`config.mk`:
```
export PLATFORM = asap7
export DESIGN_NAME = memory_arbiter_ctrl_flat
export DESIGN_NICKNAME = d
export VERILOG_FILES = /design/src/rtl/memory_arbiter_ctrl_if.sv /design/src/rtl/memory_arbiter_ctrl.sv /design/src/flat_wrapper.sv
export SDC_FILE = /design/constraint.sdc
export NUM_CORES = 1
export LEC_CHECK = 0
export ABC_AREA = 1
export BUFFER_PORTS_ARGS = -buffer_cell BUFx2_ASAP7_75t_R
export CAP_MARGIN = 25
export CELL_PAD_IN_SITES_DETAIL_PLACEMENT = 1
export CELL_PAD_IN_SITES_GLOBAL_PLACEMENT = 1
export CORE_AREA = 1 1 14.6 14.8
export CORNER = WC
export CTS_CLUSTER_DIAMETER = 50
export DETAILED_ROUTE_END_ITERATION = 8
export DIE_AREA = 0 0 15.6 15.8
export PLACE_DENSITY = 0.94
export RECOVER_POWER = 50
export REMOVE_ABC_BUFFERS = 1
export SYNTH_ARGS = -nofsm -noshare
export SYNTH_HDL_FRONTEND = slang
export SYNTH_SLANG_ARGS = --single-unit
export TNS_END_PERCENT = 20
```
`constraint.sdc`:
```
# times in ps, capacitances in fF
create_clock -name CLK -period 1190 [get_ports CLK]
set_input_delay 238 -clock CLK [delete_from_list [all_inputs] [get_ports CLK]]
set_output_delay 238 -clock CLK [all_outputs]
set_load 1 [all_outputs]
```
`src/rtl/memory_arbiter_ctrl_if.sv`:
```
// Memory-side bundle between the processor's ihit/dhit request port, the
// arbiter and the single RAM port. The arbiter takes the slave view; the
// processor/RAM environment takes the master view.
interface memory_arbiter_ctrl_if;
    // instruction request side
    logic        iREN;
    logic [31:0] iaddr;
    logic [31:0] iload;
    logic        ihit;
    // data request side
    logic        dREN;
    logic        dWEN;
    logic [31:0] daddr;
    logic [31:0] dstore;
    logic [31:0] dload;
    logic        dhit;
    // RAM port
    logic        ramREN;
    logic        ramWEN;
    logic [31:0] ramaddr;
    logic [31:0] ramstore;
    logic [31:0] ramload;
    logic [1:0]  ramstate;
    // status
    logic        err;

    modport slave (
        input  iREN, iaddr, dREN, dWEN, daddr, dstore, ramload, ramstate,
        output iload, ihit, dload, dhit, ramREN, ramWEN, ramaddr, ramstore, err
    );

    modport master (
        output iREN, iaddr, dREN, dWEN, daddr, dstore, ramload, ramstate,
        input  iload, ihit, dload, dhit, ramREN, ramWEN, ramaddr, ramstore, err
    );
endinterface

```
`src/rtl/memory_arbiter_ctrl.sv`:
```
// memory_arbiter_ctrl: arbitrates instruction-fetch and data requests onto a
// single RAM port. Data wins by default, but after MAX_D_STREAK consecutive
// data grants with a fetch waiting, one fetch is forced through. Each granted
// access ends in exactly one ihit/dhit pulse, or in a sticky error state on a
// RAM error or timeout.
module memory_arbiter_ctrl #(
    parameter int TIMEOUT_CYCLES = 16,
    parameter int MAX_D_STREAK   = 4
) (
    input  logic                 CLK,
    input  logic                 nRST,
    memory_arbiter_ctrl_if.slave bus
);
    localparam int WAIT_W   = $clog2(TIMEOUT_CYCLES);
    localparam int STREAK_W = $clog2(MAX_D_STREAK + 1);

    localparam logic [WAIT_W-1:0]   WAIT_LAST  = WAIT_W'(TIMEOUT_CYCLES - 1);
    localparam logic [STREAK_W-1:0] STREAK_MAX = STREAK_W'(MAX_D_STREAK);

    localparam logic [1:0] RAM_ACCESS = 2'd2;
    localparam logic [1:0] RAM_ERROR  = 2'd3;

    typedef enum logic [1:0] {
        IDLE  = 2'd0,
        D_ACC = 2'd1,
        I_ACC = 2'd2,
        ERR   = 2'd3
    } state_t;

    state_t                state_q, state_d;
    logic [WAIT_W-1:0]     wait_q, wait_d;
    logic [STREAK_W-1:0]   streak_q, streak_d;
    logic [31:0]           addr_q, addr_d;
    logic [31:0]           data_q, data_d;
    logic                  wr_q, wr_d;

    logic d_req;
    logic force_i;

    // A data request is any read or write; the fetch is forced once the
    // data streak has reached its limit while a fetch is still waiting.
    assign d_req   = bus.dREN | bus.dWEN;
    assign force_i = bus.iREN && (streak_q == STREAK_MAX);

    // Next-state, grant selection and RAM/hit outputs.
    always_comb begin
        state_d  = state_q;
        wait_d   = wait_q;
        streak_d = streak_q;
        addr_d   = addr_q;
        data_d   = data_q;
        wr_d     = wr_q;

        bus.ramREN   = 1'b0;
        bus.ramWEN   = 1'b0;
        bus.ramaddr  = 32'h0;
        bus.ramstore = 32'h0;
        bus.ihit     = 1'b0;
        bus.iload    = 32'h0;
        bus.dhit     = 1'b0;
        bus.dload    = 32'h0;
        bus.err      = 1'b0;

        unique case (state_q)
            IDLE: begin
                if (d_req && !force_i) begin
                    state_d = D_ACC;
                    addr_d  = bus.daddr;
                    data_d  = bus.dstore;
                    wr_d    = bus.dWEN;
                    wait_d  = '0;
                    // force_i keeps the streak below STREAK_MAX here, so the
                    // increment cannot overflow the saturation point.
                    streak_d = bus.iREN ? (streak_q + STREAK_W'(1)) : '0;
                end else if (bus.iREN) begin
                    state_d  = I_ACC;
                    addr_d   = bus.iaddr;
                    data_d   = 32'h0;
                    wr_d     = 1'b0;
                    wait_d   = '0;
                    streak_d = '0;
                end else begin
                    streak_d = '0;
                end
            end

            D_ACC: begin
                bus.ramREN   = ~wr_q;
                bus.ramWEN   = wr_q;
                bus.ramaddr  = addr_q;
                bus.ramstore = data_q;
                if (bus.ramstate == RAM_ERROR) begin
                    state_d = ERR;
                end else if (bus.ramstate == RAM_ACCESS) begin
                    bus.dhit  = 1'b1;
                    bus.dload = wr_q ? 32'h0 : bus.ramload;
                    state_d   = IDLE;
                end else if (wait_q == WAIT_LAST) begin
                    state_d = ERR;
                end else begin
                    wait_d = wait_q + WAIT_W'(1);
                end
            end

            I_ACC: begin
                bus.ramREN   = 1'b1;
                bus.ramaddr  = addr_q;
                bus.ramstore = data_q;
                if (bus.ramstate == RAM_ERROR) begin
                    state_d = ERR;
                end else if (bus.ramstate == RAM_ACCESS) begin
                    bus.ihit  = 1'b1;
                    bus.iload = bus.ramload;
                    state_d   = IDLE;
                end else if (wait_q == WAIT_LAST) begin
                    state_d = ERR;
                end else begin
                    wait_d = wait_q + WAIT_W'(1);
                end
            end

            ERR: begin
                bus.err = 1'b1;
            end

            default: begin
                state_d = IDLE;
            end
        endcase
    end

    // State, counters and latched request; async reset drops everything to idle.
    always_ff @(posedge CLK or negedge nRST) begin
        if (!nRST) begin
            state_q  <= IDLE;
            wait_q   <= '0;
            streak_q <= '0;
            addr_q   <= 32'h0;
            data_q   <= 32'h0;
            wr_q     <= 1'b0;
        end else begin
            state_q  <= state_d;
            wait_q   <= wait_d;
            streak_q <= streak_d;
            addr_q   <= addr_d;
            data_q   <= data_d;
            wr_q     <= wr_d;
        end
    end
endmodule

```
`src/flat_wrapper.sv`:
```
// flat-port wrapper written by rule: the top's interface ports become plain ports
module memory_arbiter_ctrl_flat 
#(
    parameter int TIMEOUT_CYCLES = 16,
    parameter int MAX_D_STREAK   = 4
)
  (CLK, nRST, bus_iREN, bus_iaddr, bus_dREN, bus_dWEN, bus_daddr, bus_dstore, bus_ramload, bus_ramstate, bus_iload, bus_ihit, bus_dload, bus_dhit, bus_ramREN, bus_ramWEN, bus_ramaddr, bus_ramstore, bus_err);
  memory_arbiter_ctrl_if bus_i ();
  input  logic CLK;
  input  logic nRST;
  input wire logic [$bits(bus_i.iREN)-1:0] bus_iREN;
  input wire logic [$bits(bus_i.iaddr)-1:0] bus_iaddr;
  input wire logic [$bits(bus_i.dREN)-1:0] bus_dREN;
  input wire logic [$bits(bus_i.dWEN)-1:0] bus_dWEN;
  input wire logic [$bits(bus_i.daddr)-1:0] bus_daddr;
  input wire logic [$bits(bus_i.dstore)-1:0] bus_dstore;
  input wire logic [$bits(bus_i.ramload)-1:0] bus_ramload;
  input wire logic [$bits(bus_i.ramstate)-1:0] bus_ramstate;
  output wire logic [$bits(bus_i.iload)-1:0] bus_iload;
  output wire logic [$bits(bus_i.ihit)-1:0] bus_ihit;
  output wire logic [$bits(bus_i.dload)-1:0] bus_dload;
  output wire logic [$bits(bus_i.dhit)-1:0] bus_dhit;
  output wire logic [$bits(bus_i.ramREN)-1:0] bus_ramREN;
  output wire logic [$bits(bus_i.ramWEN)-1:0] bus_ramWEN;
  output wire logic [$bits(bus_i.ramaddr)-1:0] bus_ramaddr;
  output wire logic [$bits(bus_i.ramstore)-1:0] bus_ramstore;
  output wire logic [$bits(bus_i.err)-1:0] bus_err;
  assign bus_i.iREN = bus_iREN;
  assign bus_i.iaddr = bus_iaddr;
  assign bus_i.dREN = bus_dREN;
  assign bus_i.dWEN = bus_dWEN;
  assign bus_i.daddr = bus_daddr;
  assign bus_i.dstore = bus_dstore;
  assign bus_i.ramload = bus_ramload;
  assign bus_i.ramstate = bus_ramstate;
  assign bus_iload = bus_i.iload;
  assign bus_ihit = bus_i.ihit;
  assign bus_dload = bus_i.dload;
  assign bus_dhit = bus_i.dhit;
  assign bus_ramREN = bus_i.ramREN;
  assign bus_ramWEN = bus_i.ramWEN;
  assign bus_ramaddr = bus_i.ramaddr;
  assign bus_ramstore = bus_i.ramstore;
  assign bus_err = bus_i.err;
  memory_arbiter_ctrl #(.TIMEOUT_CYCLES(TIMEOUT_CYCLES), .MAX_D_STREAK(MAX_D_STREAK)) u_core (.CLK(CLK), .nRST(nRST), .bus(bus_i));
endmodule
```
== Word-level counts from Yosys, hierarchy flattened ==
Cells that the tools add are included.

* Flip-flop bits (word level): 74
* Output and inout bits: 133
* Word-level logic and storage cells: 68

* Add/sub/neg operators: 2
* Equal/unequal tests: 12
* Multiplexer cells: 36
* Bitwise gates (word level): 2
* Reduce and logical (&&, ||, !) cells: 10

{| class="wikitable"
|+ Operator list
! operator !! count
|-
| 32-bit two-way mux || 13
|-
| 4-bit two-way mux || 5
|-
| 2-bit two-way mux || 5
|-
| 2-bit equality test (second input constant) || 4
|-
| 1-bit two-way mux || 8
|-
| 4-bit one-hot mux with 2 select lines || 1
|-
| 3-bit two-way mux || 2
|-
| 2-bit != test (second input constant) || 3
|-
| 5-bit AND reduction || 1
|-
| 4-bit by 1-bit adder with 4-bit output (second input constant) || 1
|-
| 4-bit equality test (second input constant) || 1
|-
| 4-bit by 1-bit != test with 1-bit output (second input constant) || 1
|-
| 2-bit one-hot mux with 2 select lines || 1
|-
| 2-bit nonzero test || 2
|-
| 3-bit by 1-bit adder with 3-bit output (second input constant) || 1
|-
| 3-bit equality test (second input constant) || 1
|-
| 3-bit by 2-bit != test with 1-bit output (second input constant) || 1
|-
| 3-bit AND reduction || 1
|-
| 2-bit by 1-bit equality test with 1-bit output (second input constant) || 1
|-
| 1-bit logical AND || 2
|-
| 2-bit zero test || 1
|-
| 1-bit one-hot mux with 2 select lines || 1
|-
| 2-bit AND reduction || 1
|-
| 2-bit OR reduction || 1
|-
| other kinds (3) || 3
|}

== Logic depth before layout (Yosys ltp) ==
Gate-level depths: netlist of the first run.

* Depth after elaboration: 6
* Depth in mapped cells: 7
* Gate-level depth less buffers: 7

== Least setup slack after synthesis of the first run ==
No wires, ideal clock.

* Kind: input port to output port
* Start point: input port bus_ramstate[1]
* End point: output port bus_iload[10]
* Arrival: 441.3 ps
* Setup slack: 510.7 ps
* Stages on the path: 6
* Required time: 952.0 ps
* Cell sequence: INVx2 NOR2x1 INVx1 NOR2x1 BUFx2 AND2x2

* Longest elaborated chain between the ends: 4

{| class="wikitable"
|+ RTL lines
! item !! line !! source
|-
| from (decl) || flat_wrapper.sv:18 || <nowiki>input wire logic [$bits(bus_i.ramstate)-1:0] bus_ramstate;</nowiki>
|-
| 2-bit equality test || memory_arbiter_ctrl.sv:111 || <nowiki>end else if (bus.ramstate == RAM_ACCESS) begin</nowiki>
|-
| 32-bit two-way mux || memory_arbiter_ctrl.sv:111 ||
|-
| 32-bit two-way mux * || memory_arbiter_ctrl.sv:109 || <nowiki>if (bus.ramstate == RAM_ERROR) begin</nowiki>
|-
| 32-bit two-way mux * || memory_arbiter_ctrl.sv:64 || <nowiki>unique case (state_q)</nowiki>
|-
| to (decl) || flat_wrapper.sv:19 || <nowiki>output wire logic [$bits(bus_i.iload)-1:0] bus_iload;</nowiki>
|}

Every way passes the cells marked *; elsewhere a longest branch is shown, timed or not.

== Worst setup path in the final report of the first run ==
* Start point: input port bus_ramstate[1]
* End point: output port bus_iload[27]

The elaborated chain is that of the path after synthesis.

==> results of run 1 <==
[worst max path at each step]
| stage | start | endpoint | slack [ps] | depth (start not counted) |
|---|---|---|---|---|
| final | bus_ramstate[1] | bus_iload[27] | 299 | 9 |
| after global routing | bus_ramstate[1] | bus_iload[27] | 264 | 9 |
| after CTS | bus_ramstate[1] | bus_iload[27] | 295 | 9 |
| after detailed placement | bus_ramstate[1] | bus_iload[27] | 295 | 9 |
| after global placement | bus_ramstate[1] | bus_iload[0] | 313 | 9 |
| after floorplan | bus_dREN | u_core.state_q[0] | -137 | 6 |
[layout make-up]
| class | count | share of cell area |
|---|---|---|
| sequential | 74 | 0.294 |
| tap | 100 | 0.0306 |
| multi-input combinational | 390 | 0.387 |
| clock buffer | 10 | 0.0115 |
| clock inverter | 6 | 0.00840 |
| tie | 74 | 0.0339 |
| inverter | 47 | 0.0220 |
| timing repair buffer | 278 | 0.213 |
[layout by cell type, fill, tap and decap left out, drive strengths merged]
cell type,Yosys,routed
AND2,67,67
AND3,34,34
AO21,34,34
AOI21,8,8
AOI211,4,4
BUF,37,288
CKINVDC,0,1
DFFASRHQN,74,74
INV,47,52
NAND2,49,49
NOR2,120,120
OA21,1,1
OAI21,71,71
TIEHI,1,74
XOR2,2,2
[kinds of logic after synthesis]
group,count (synthesis)
buffers and inverters,84
XOR/XNOR,2
AO/OA/AOI/OAI,118
other,1
AND/OR/NAND/NOR,270
flip-flops,74
[worst max-delay path, cell delays in order]
cell    delay [ps]
BUFx2           26
INVx2           19
NOR2x1          16
BUFx2           86
INVx1           61
NOR2x1          22
BUFx2           90
AND2x2          57
BUFx2           29
[sequential cells by signal, indices dropped and copies added, names as in the netlist]
| signal | flops |
|---|---|
| u_core.addr_q | 32 |
| u_core.streak_q | 3 |
| u_core.data_q | 32 |
| u_core.wait_q | 4 |
| u_core.state_q | 2 |
| u_core.wr_q | 1 |
[power breakdown]
group          switching, mW  total (mW)  internal [mW]
combinational          0.133       0.242          0.108
clock                 0.0229      0.0383         0.0154
sequential            0.0182       0.118         0.0995
total                  0.174       0.398          0.223
[metal layers]
| layer | global-route usage | share of wire |
|---|---|---|
| M2 | 0.190 | 0.34 |
| M3 | 0.195 | 0.46 |
| M4 | 0.0409 | 0.12 |
| M5 | 0.0480 | 0.081 |
| M6 | 0 | 0 |
| M7 | 0 | 0 |
==> impl_metrics.toml, run 1 <==
[synth]
synth-seq-cells = 74
ys_async_sr_fraction = 1.00
synth_compound_area_frac = 0.185
seq_area_frac_synth = 0.399
yosys.area.top_type_share = 0.399
synth_xor_area_frac = 0.00456
synth_largest_area_cell = "DFFASRHQNx1"
synth_ff_type = "DFFASRHQNx1"
ys_warn_count = 1
synth.most_common_cell = "NOR2x1"
avgSynthCellArea_um2 = 0.128
synth_common_cells = "119 x NOR2x1, 74 x DFFASRHQNx1, 71 x OAI21x1"
netlist_area_um2 = 70.3
ys_top_cells_by_area = "DFFASRHQNx1 40%, NOR2x1 15%, OAI21x1 12%"
syn_inst = 549
synth_comb_area_leader = "simple AND/OR/NAND/NOR gates"
synth_cell_types = 17
yosys.area_share.simple = 0.337
yosys.area_share.adder = 0

[sta]
fin_setup_tns_ps = 0
slew_headroom = -0.270
worst_pin_slew_ps = 406
rsz0062_at_grt = "false"
layout_setup_ws_ps = 299
final-setup-viol-count = 0
skew_ps = 5.72
final_hold_viol_count = 0
post-route-period-util = 0.748
max_freq_mhz = 1120
final-max-slew-violation-count = 108
fin_crit_ps = 891
whs_ps = 102

[power_and_ir_drop]
p_leak_nw = 1030
pwr_density_cell_mw_per_mm2 = 4170
peakVddDrop_v = 0.00128
power_mw = 0.398

[clocking]
ctsResizeCount = 0
cts-htree-levels = 3
cts_hold_buf = 0
cts_tree = "built"
root_buffer = "BUFx4"
cts_made_buffers = 9
cts_setup_buffers = 0
clkTransAtPathRegs_ps = 37
cts_buffer_depth = 2
clk_latency_ps = 92
cts.sinks = 74

[setup_path]
reg2reg_depth = 6
regToRegSetupSlack_ps = 418
regToRegEndpoint = "u_core.addr_q[17]"
cp-start-kind = "input pin"
worstSetupPathType = "in -> out"
crit_arrival_ps = 653
crit-reg2reg-launch = "u_core.state_q[0]"
critPathMaxFanout = 33
worst_setup_path_end_kind = "output pin"
required_ps = 952

[placed_design]
routabilityCongestion = 0.546
dp.cells = 963
dpl.hpwl_um = 1550
place_area_um2 = 93.7
dp_slack_ps = 295
io_buffers = 267

[floorplan]
row_count = 50
die_w_um = 15.6
initial_core_util = 0.384
die_area_um2 = 246
die_y_um = 15.8
core_um2 = 183
io-pin-count = 268

[final_layout]
n_antenna_cell = 0
register_area_um2 = 28.1
stdcell_count = 979
fillerInstances = 1423
multi_input_area_um2 = 36.9
final_cell_area_um2 = 95.4
fin_util = 0.521
nets = 1009
layout-drive-gt1-share = 0.418
synthToLayoutAreaGrowth_pct = 35.7

[routing]
antenna_left = 0
vias = 5888
wl_m2_um = 659
routed_wl_um = 1960
drc = 0
drt_iter0_markers = 104
wire_per_inst_um = 2.00
wl_m3_um = 909
via_per_inst = 6.01
drt_first_pass_iters = 4
dr_wl_m4_um = 228

[run_status]
violations = "slew limit"
run_status = "complete, but fails checks"

[worst_hold_path]
hold_depth = 1
worstHoldStart = "u_core.streak_q[0]"
hold_class = "reg -> reg"
min_to = "u_core.streak_q[0]"

[global_routing]
grt_start_max_net_pins = 45
grt_pass1_vias = 5965
grt_pass1_wl_um = 3050
grt_overflow_total = 0
track_usage = 0.0963

[flow_run]
cap_violations = 0
Note: power is estimated with default switching activity, not from simulation.
==> run 2: changes to the inputs <==
--- a/config.mk
+++ b/config.mk
@@ -10,12 +10,12 @@
 export CAP_MARGIN = 25
 export CELL_PAD_IN_SITES_DETAIL_PLACEMENT = 1
 export CELL_PAD_IN_SITES_GLOBAL_PLACEMENT = 1
-export CORE_AREA = 1 1 14.6 14.8
+export CORE_AREA = 1 1 16 16.2
 export CORNER = WC
 export CTS_CLUSTER_DIAMETER = 50
 export DETAILED_ROUTE_END_ITERATION = 8
-export DIE_AREA = 0 0 15.6 15.8
-export PLACE_DENSITY = 0.94
+export DIE_AREA = 0 0 17 17.2
+export PLACE_DENSITY = 0.84
 export RECOVER_POWER = 50
 export REMOVE_ABC_BUFFERS = 1
 export SYNTH_ARGS = -nofsm -noshare
==> constraint.sdc (replaced) <==
# times in ps, capacitances in fF
create_clock -name CLK -period 780 [get_ports CLK]
set_input_delay 156 -clock CLK [delete_from_list [all_inputs] [get_ports CLK]]
set_output_delay 156 -clock CLK [all_outputs]
set_load 1 [all_outputs]
==> run 2 against run 1 <==
First-iteration DRC count up 0.96%; sequential power up 53%; via count up 0.70%; global-route usage down 1.4 points; highest routed layer unchanged; die area up 19%; routed wire length up 1.7%; clock power up 62%; setup slack worse by 230 ps; clock skew down 0.36 ps; the run still ends with slew limit unresolved; non-clock buffer count up 2; utilization down 9.7 points.
==> impl_metrics.toml, run 2 (synthesized netlist as in run 1, its figures left out) <==
[run_status]
run_status = "complete, but fails checks"
violations = "slew limit"

[global_routing]
grt_pass1_vias = 6076
grt_overflow_total = 0
grt_pass1_wl_um = 3070
grt_start_max_net_pins = 60
track_usage = 0.0818

[worst_hold_path]
hold_class = "in -> reg"
worstHoldStart = "bus_dstore[24]"

[setup_path]
crit-reg2reg-launch = "u_core.state_q[0]"
worstSetupEndpoint = "bus_ramaddr[17]"
worst_setup_path_end_kind = "output pin"
cp-start-kind = "flip-flop"
required_ps = 624
regToRegSetupSlack_ps = 119
worstSetupPathType = "reg -> out"
critPathMaxFanout = 38
worstSetupStartpoint = "u_core.state_q[1]"
reg2reg_depth = 6
regToRegEndpoint = "u_core.wait_q[2]"
crit_arrival_ps = 551

[final_layout]
synthToLayoutAreaGrowth_pct = 36.4
nets = 1011
final_common_cell = "BUFx2"
multi_input_area_um2 = 36.9
n_antenna_cell = 0
register_area_um2 = 28.1
layout-drive-gt1-share = 0.420
top_regs = "u_core.addr_q (32), u_core.data_q (32), u_core.wait_q (4)"
fillerInstances = 1587
layout_common_cells = "278 x BUFx2, 120 x NOR2x1, 74 x DFFASRHQNx1, 74 x TIEHIx1, 71 x OAI21x1"
final_cell_area_um2 = 95.9

[placed_design]
place_area_um2 = 94.3
dpl.hpwl_um = 1540
dp_slack_ps = 129
io_buffers = 267
routabilityCongestion = 0.543

[floorplan]
core_um2 = 226
die_y_um = 17.2
die_area_um2 = 292
io-pin-count = 268
row_count = 56
die_w_um = 17
initial_core_util = 0.311

[routing]
vias = 5929
via_per_inst = 5.97
drt_first_pass_iters = 4
drc = 0
routed_wl_um = 1990
antenna_left = 0
drt_iter0_markers = 105
wire_per_inst_um = 2.00

[sta]
final_hold_viol_count = 0
final-setup-viol-count = 0
skew_ps = 5.36
rsz0062_at_grt = "false"
worst_pin_slew_ps = 556
final-max-slew-violation-count = 93
max_freq_mhz = 1410
post-route-period-util = 0.906
layout_setup_ws_ps = 73.0
slew_headroom = -0.736
fin_crit_ps = 707
whs_ps = 82.9

[power_and_ir_drop]
peakVddDrop_v = 0.00139
pwr_density_cell_mw_per_mm2 = 6410
p_leak_nw = 1040

[clocking]
cts-htree-levels = 3
cts_made_buffers = 9
cts_hold_buf = 0
root_buffer = "BUFx4"
cts_buffer_depth = 2
ctsResizeCount = 0
clk_latency_ps = 92
clkTransAtPathRegs_ps = 41
cts_setup_buffers = 0
cts_tree = "built"
cts.sinks = 74

[flow_run]
cap_violations = 0
run 2: where the power goes:
group,leakage [nW],total (mW),internal [mW],switching [mW]
registers,172,0.180,0.152,0.0279
logic,837,0.372,0.167,0.204
clock network,31.1,0.0621,0.0303,0.0318
run 2: final cells by class:
cell class	count	area share
Tap cell	112	0.0341
Timing Repair Buffer	280	0.214
Sequential cell	74	0.293
Tie cell	74	0.0338
Clock inverter	3	0.00243
Multi-Input combinational cell	390	0.385
Clock buffer	13	0.0164
Inverter	47	0.0220
run 2: worst min-delay path by stage:
stage / to / depth (start not counted)
floorplan: u_core.streak_q[0] / 1
global placement: u_core.streak_q[0] / 1
detailed placement: u_core.addr_q[21] / 3
CTS: u_core.data_q[24] / 2
global route: u_core.data_q[5] / 2
finish: u_core.data_q[24] / 2
run 2: per-stage QoR:
| step | total power, mW | std cells | TNS (ps) | util |
|---|---|---|---|---|
| after detailed placement | 0.551 | 977 | 0 | 0.417 |
| after CTS | 0.614 | 993 | 0 | 0.425 |
| final | 0.614 | 993 | 0 | 0.424 |
| after floorplan | 0.481 | 585 | -21339 | - |
| after global routing | 0.646 | 993 | 0 | 0.424 |
| after global placement | 0.547 | 977 | 0 | 0.417 |
run 2: per-layer routing:
layer  global-route usage  vias to the layer above  part of all wire  wire, um
M7                      0                        -                 0         0
M6                      0                        0                 0         0
M5                 0.0441                        0             0.072       144
M4                 0.0352                      147              0.12       236
M3                  0.158                      375              0.46       907
M2                  0.167                     3106              0.35       701
M1                      -                     2301                 -         -
run 2: worst max-delay path, stage by stage, from the launching register on:
cell	delay, ps
DFFASRHQNx1	123
INVx1	45
NAND2x1	29
NAND2x1	30
BUFx2	113
AND2x2	67
BUFx2	31
==> run 3: changes to the inputs <==
--- a/config.mk
+++ b/config.mk
@@ -17,7 +17,6 @@
 export DIE_AREA = 0 0 17 17.2
 export PLACE_DENSITY = 0.84
 export RECOVER_POWER = 50
-export REMOVE_ABC_BUFFERS = 1
 export SYNTH_ARGS = -nofsm -noshare
 export SYNTH_HDL_FRONTEND = slang
 export SYNTH_SLANG_ARGS = --single-unit
==> run 3 against run 2 <==
The run still ends with slew limit unresolved; largest cell class unchanged; non-clock buffer count down 2; final cell count down 0.20%; combinational power down 1%; register-to-register slack worse by 24 ps; sequential power about the same; critical endpoint is now bus_ramaddr[30]; flip-flop and latch count unchanged; critical path depth unchanged; via count down 0.62%; first-iteration DRC count down 43%.
==> impl_metrics.toml, run 3 (synthesized netlist as in run 1, its figures left out) <==
[placed_design]
io_buffers = 267
dp_slack_ps = 147
routabilityCongestion = 0.537
dpl.hpwl_um = 1560

[setup_path]
crit-reg2reg-launch = "u_core.state_q[0]"
crit_arrival_ps = 575
worst_setup_path_end_kind = "output pin"
slowest_delay_ps = 125
regToRegEndpoint = "u_core.addr_q[21]"
cp-start-kind = "flip-flop"
worstSetupStartpoint = "u_core.state_q[0]"
required_ps = 624
regToRegSetupSlack_ps = 96
cpMaxStageDelayCell = "DFFASRHQNx1"
worstSetupPathType = "reg -> out"
reg2reg_depth = 5
cp.buffers_inverters = 3
critPathTopFamily = "buffers and inverters"
crit_chain = "INVx1 > NAND2x1 > NAND2x1 > BUFx2 > AND2x2 > BUFx2"
critPathMaxFanout = 38

[power_and_ir_drop]
p_leak_nw = 1040
peakVddDrop_v = 0.00168
pwr_density_cell_mw_per_mm2 = 6340

[final_layout]
layout_common_cells = "273 x BUFx2, 120 x NOR2x1, 74 x DFFASRHQNx1, 74 x TIEHIx1, 71 x OAI21x1"
fin_util = 0.423
nets = 1009
synthToLayoutAreaGrowth_pct = 36.1
fillerInstances = 1556
register_area_um2 = 28.1
layout-drive-gt1-share = 0.419
final_common_cell = "BUFx2"
n_antenna_cell = 0
top_regs = "u_core.addr_q (32), u_core.data_q (32), u_core.wait_q (4)"
multi_input_area_um2 = 36.9

[clocking]
clkTransAtPathRegs_ps = 41
cts_made_buffers = 9
root_buffer = "BUFx4"
cts.sinks = 74
cts_setup_buffers = 0
cts_tree = "built"
clk_latency_ps = 94
ctsResizeCount = 0
cts_hold_buf = 0
cts_buffer_depth = 2
cts-htree-levels = 3

[routing]
via_per_inst = 5.95
antenna_left = 0
routed_wl_um = 2010
drc = 0
drt_iter0_markers = 60
drt_first_pass_iters = 3
vias = 5892
wire_per_inst_um = 2.03

[sta]
final-setup-viol-count = 0
post-route-period-util = 0.937
slew_headroom = -0.265
rsz0062_at_grt = "false"
skew_ps = 6.72
whs_ps = 82.2
fin_crit_ps = 731
final_hold_viol_count = 0
fin_setup_tns_ps = 0
worst_pin_slew_ps = 405
layout_setup_ws_ps = 49.0
max_freq_mhz = 1370
final-max-slew-violation-count = 77

[floorplan]
initial_core_util = 0.311
die_w_um = 17
core_um2 = 226
row_count = 56
die_y_um = 17.2
die_area_um2 = 292
io-pin-count = 268

[global_routing]
grt_pass1_vias = 5987
grt_pass1_wl_um = 3090
globalRoute.busiestLayer = "M3"
track_usage = 0.0826
gr-usage-m4 = 0.0386
grtUsagem3 = 0.162
use_m2 = 0.161
grt_start_max_net_pins = 44
grt_overflow_total = 0

[flow_run]
cap_violations = 0

[run_status]
run_status = "complete, but fails checks"
violations = "slew limit"

[worst_hold_path]
worstHoldStart = "bus_dstore[28]"
min_to = "u_core.data_q[28]"
hold_class = "in -> reg"
hold_depth = 2
[run 3: changes by cell type in the layout (fill, tap and decap cells not counted), sizes merged]
cell  before  now
INV       50   52
BUF      293  289
[run 3: layout make-up]
cell class | count | area share
repair buffers | 278 | 0.213
clock buffers | 11 | 0.0136
tie cells | 74 | 0.0338
inverters | 47 | 0.0221
well taps | 112 | 0.0341
multi-input cells | 390 | 0.386
flip-flops and latches | 74 | 0.293
clock inverters | 5 | 0.00457
[run 3: per-layer routing]
layer | vias to the layer above | routed length, um | part of all wire
M1 | 2297 | - | -
M2 | 3081 | 670 | 0.33
M3 | 360 | 939 | 0.47
M4 | 154 | 230 | 0.11
M5 | 0 | 172 | 0.085
M6 | 0 | 0 | 0
M7 | - | 0 | 0
[run 3: worst register-to-register path: stages, from the launching register on]
cell and delay [ps]:
DFFASRHQNx1 119, NAND2x1 84, AOI21x1 118, BUFx2 209, OAI21x1 95, OAI21x1 29
[run 3: how the worst max path moves through the flow]
| stage | to | slack (ps) | cells after the start |
|---|---|---|---|
| 6_report | bus_ramaddr[30] | 49 | 6 |
| 5_1_grt | bus_ramaddr[27] | 18 | 6 |
| 4_1_cts | bus_ramaddr[2] | 62 | 6 |
| 3_5_place_dp | bus_iload[2] | 147 | 8 |
| 3_3_place_gp | bus_iload[10] | 156 | 8 |
| 2_1_floorplan | bus_iload[10] | 265 | 6 |
[run 3: power by group]
part / total [mW] / switching (mW) / internal [mW]
clock: 0.0603 / 0.0337 / 0.0265
combinational: 0.367 / 0.204 / 0.162
sequential: 0.179 / 0.0274 / 0.152
[run 3: stage by stage]
| step | cells | instance area, um2 | total power [mW] |
|---|---|---|---|
| after floorplan | 622 | 73.5 | 0.462 |
| after global placement | 975 | 94.2 | 0.546 |
| after detailed placement | 975 | 94.2 | 0.550 |
| after CTS | 991 | 96.0 | 0.611 |
| after global routing | 991 | 95.7 | 0.638 |
| final | 991 | 95.7 | 0.607 |
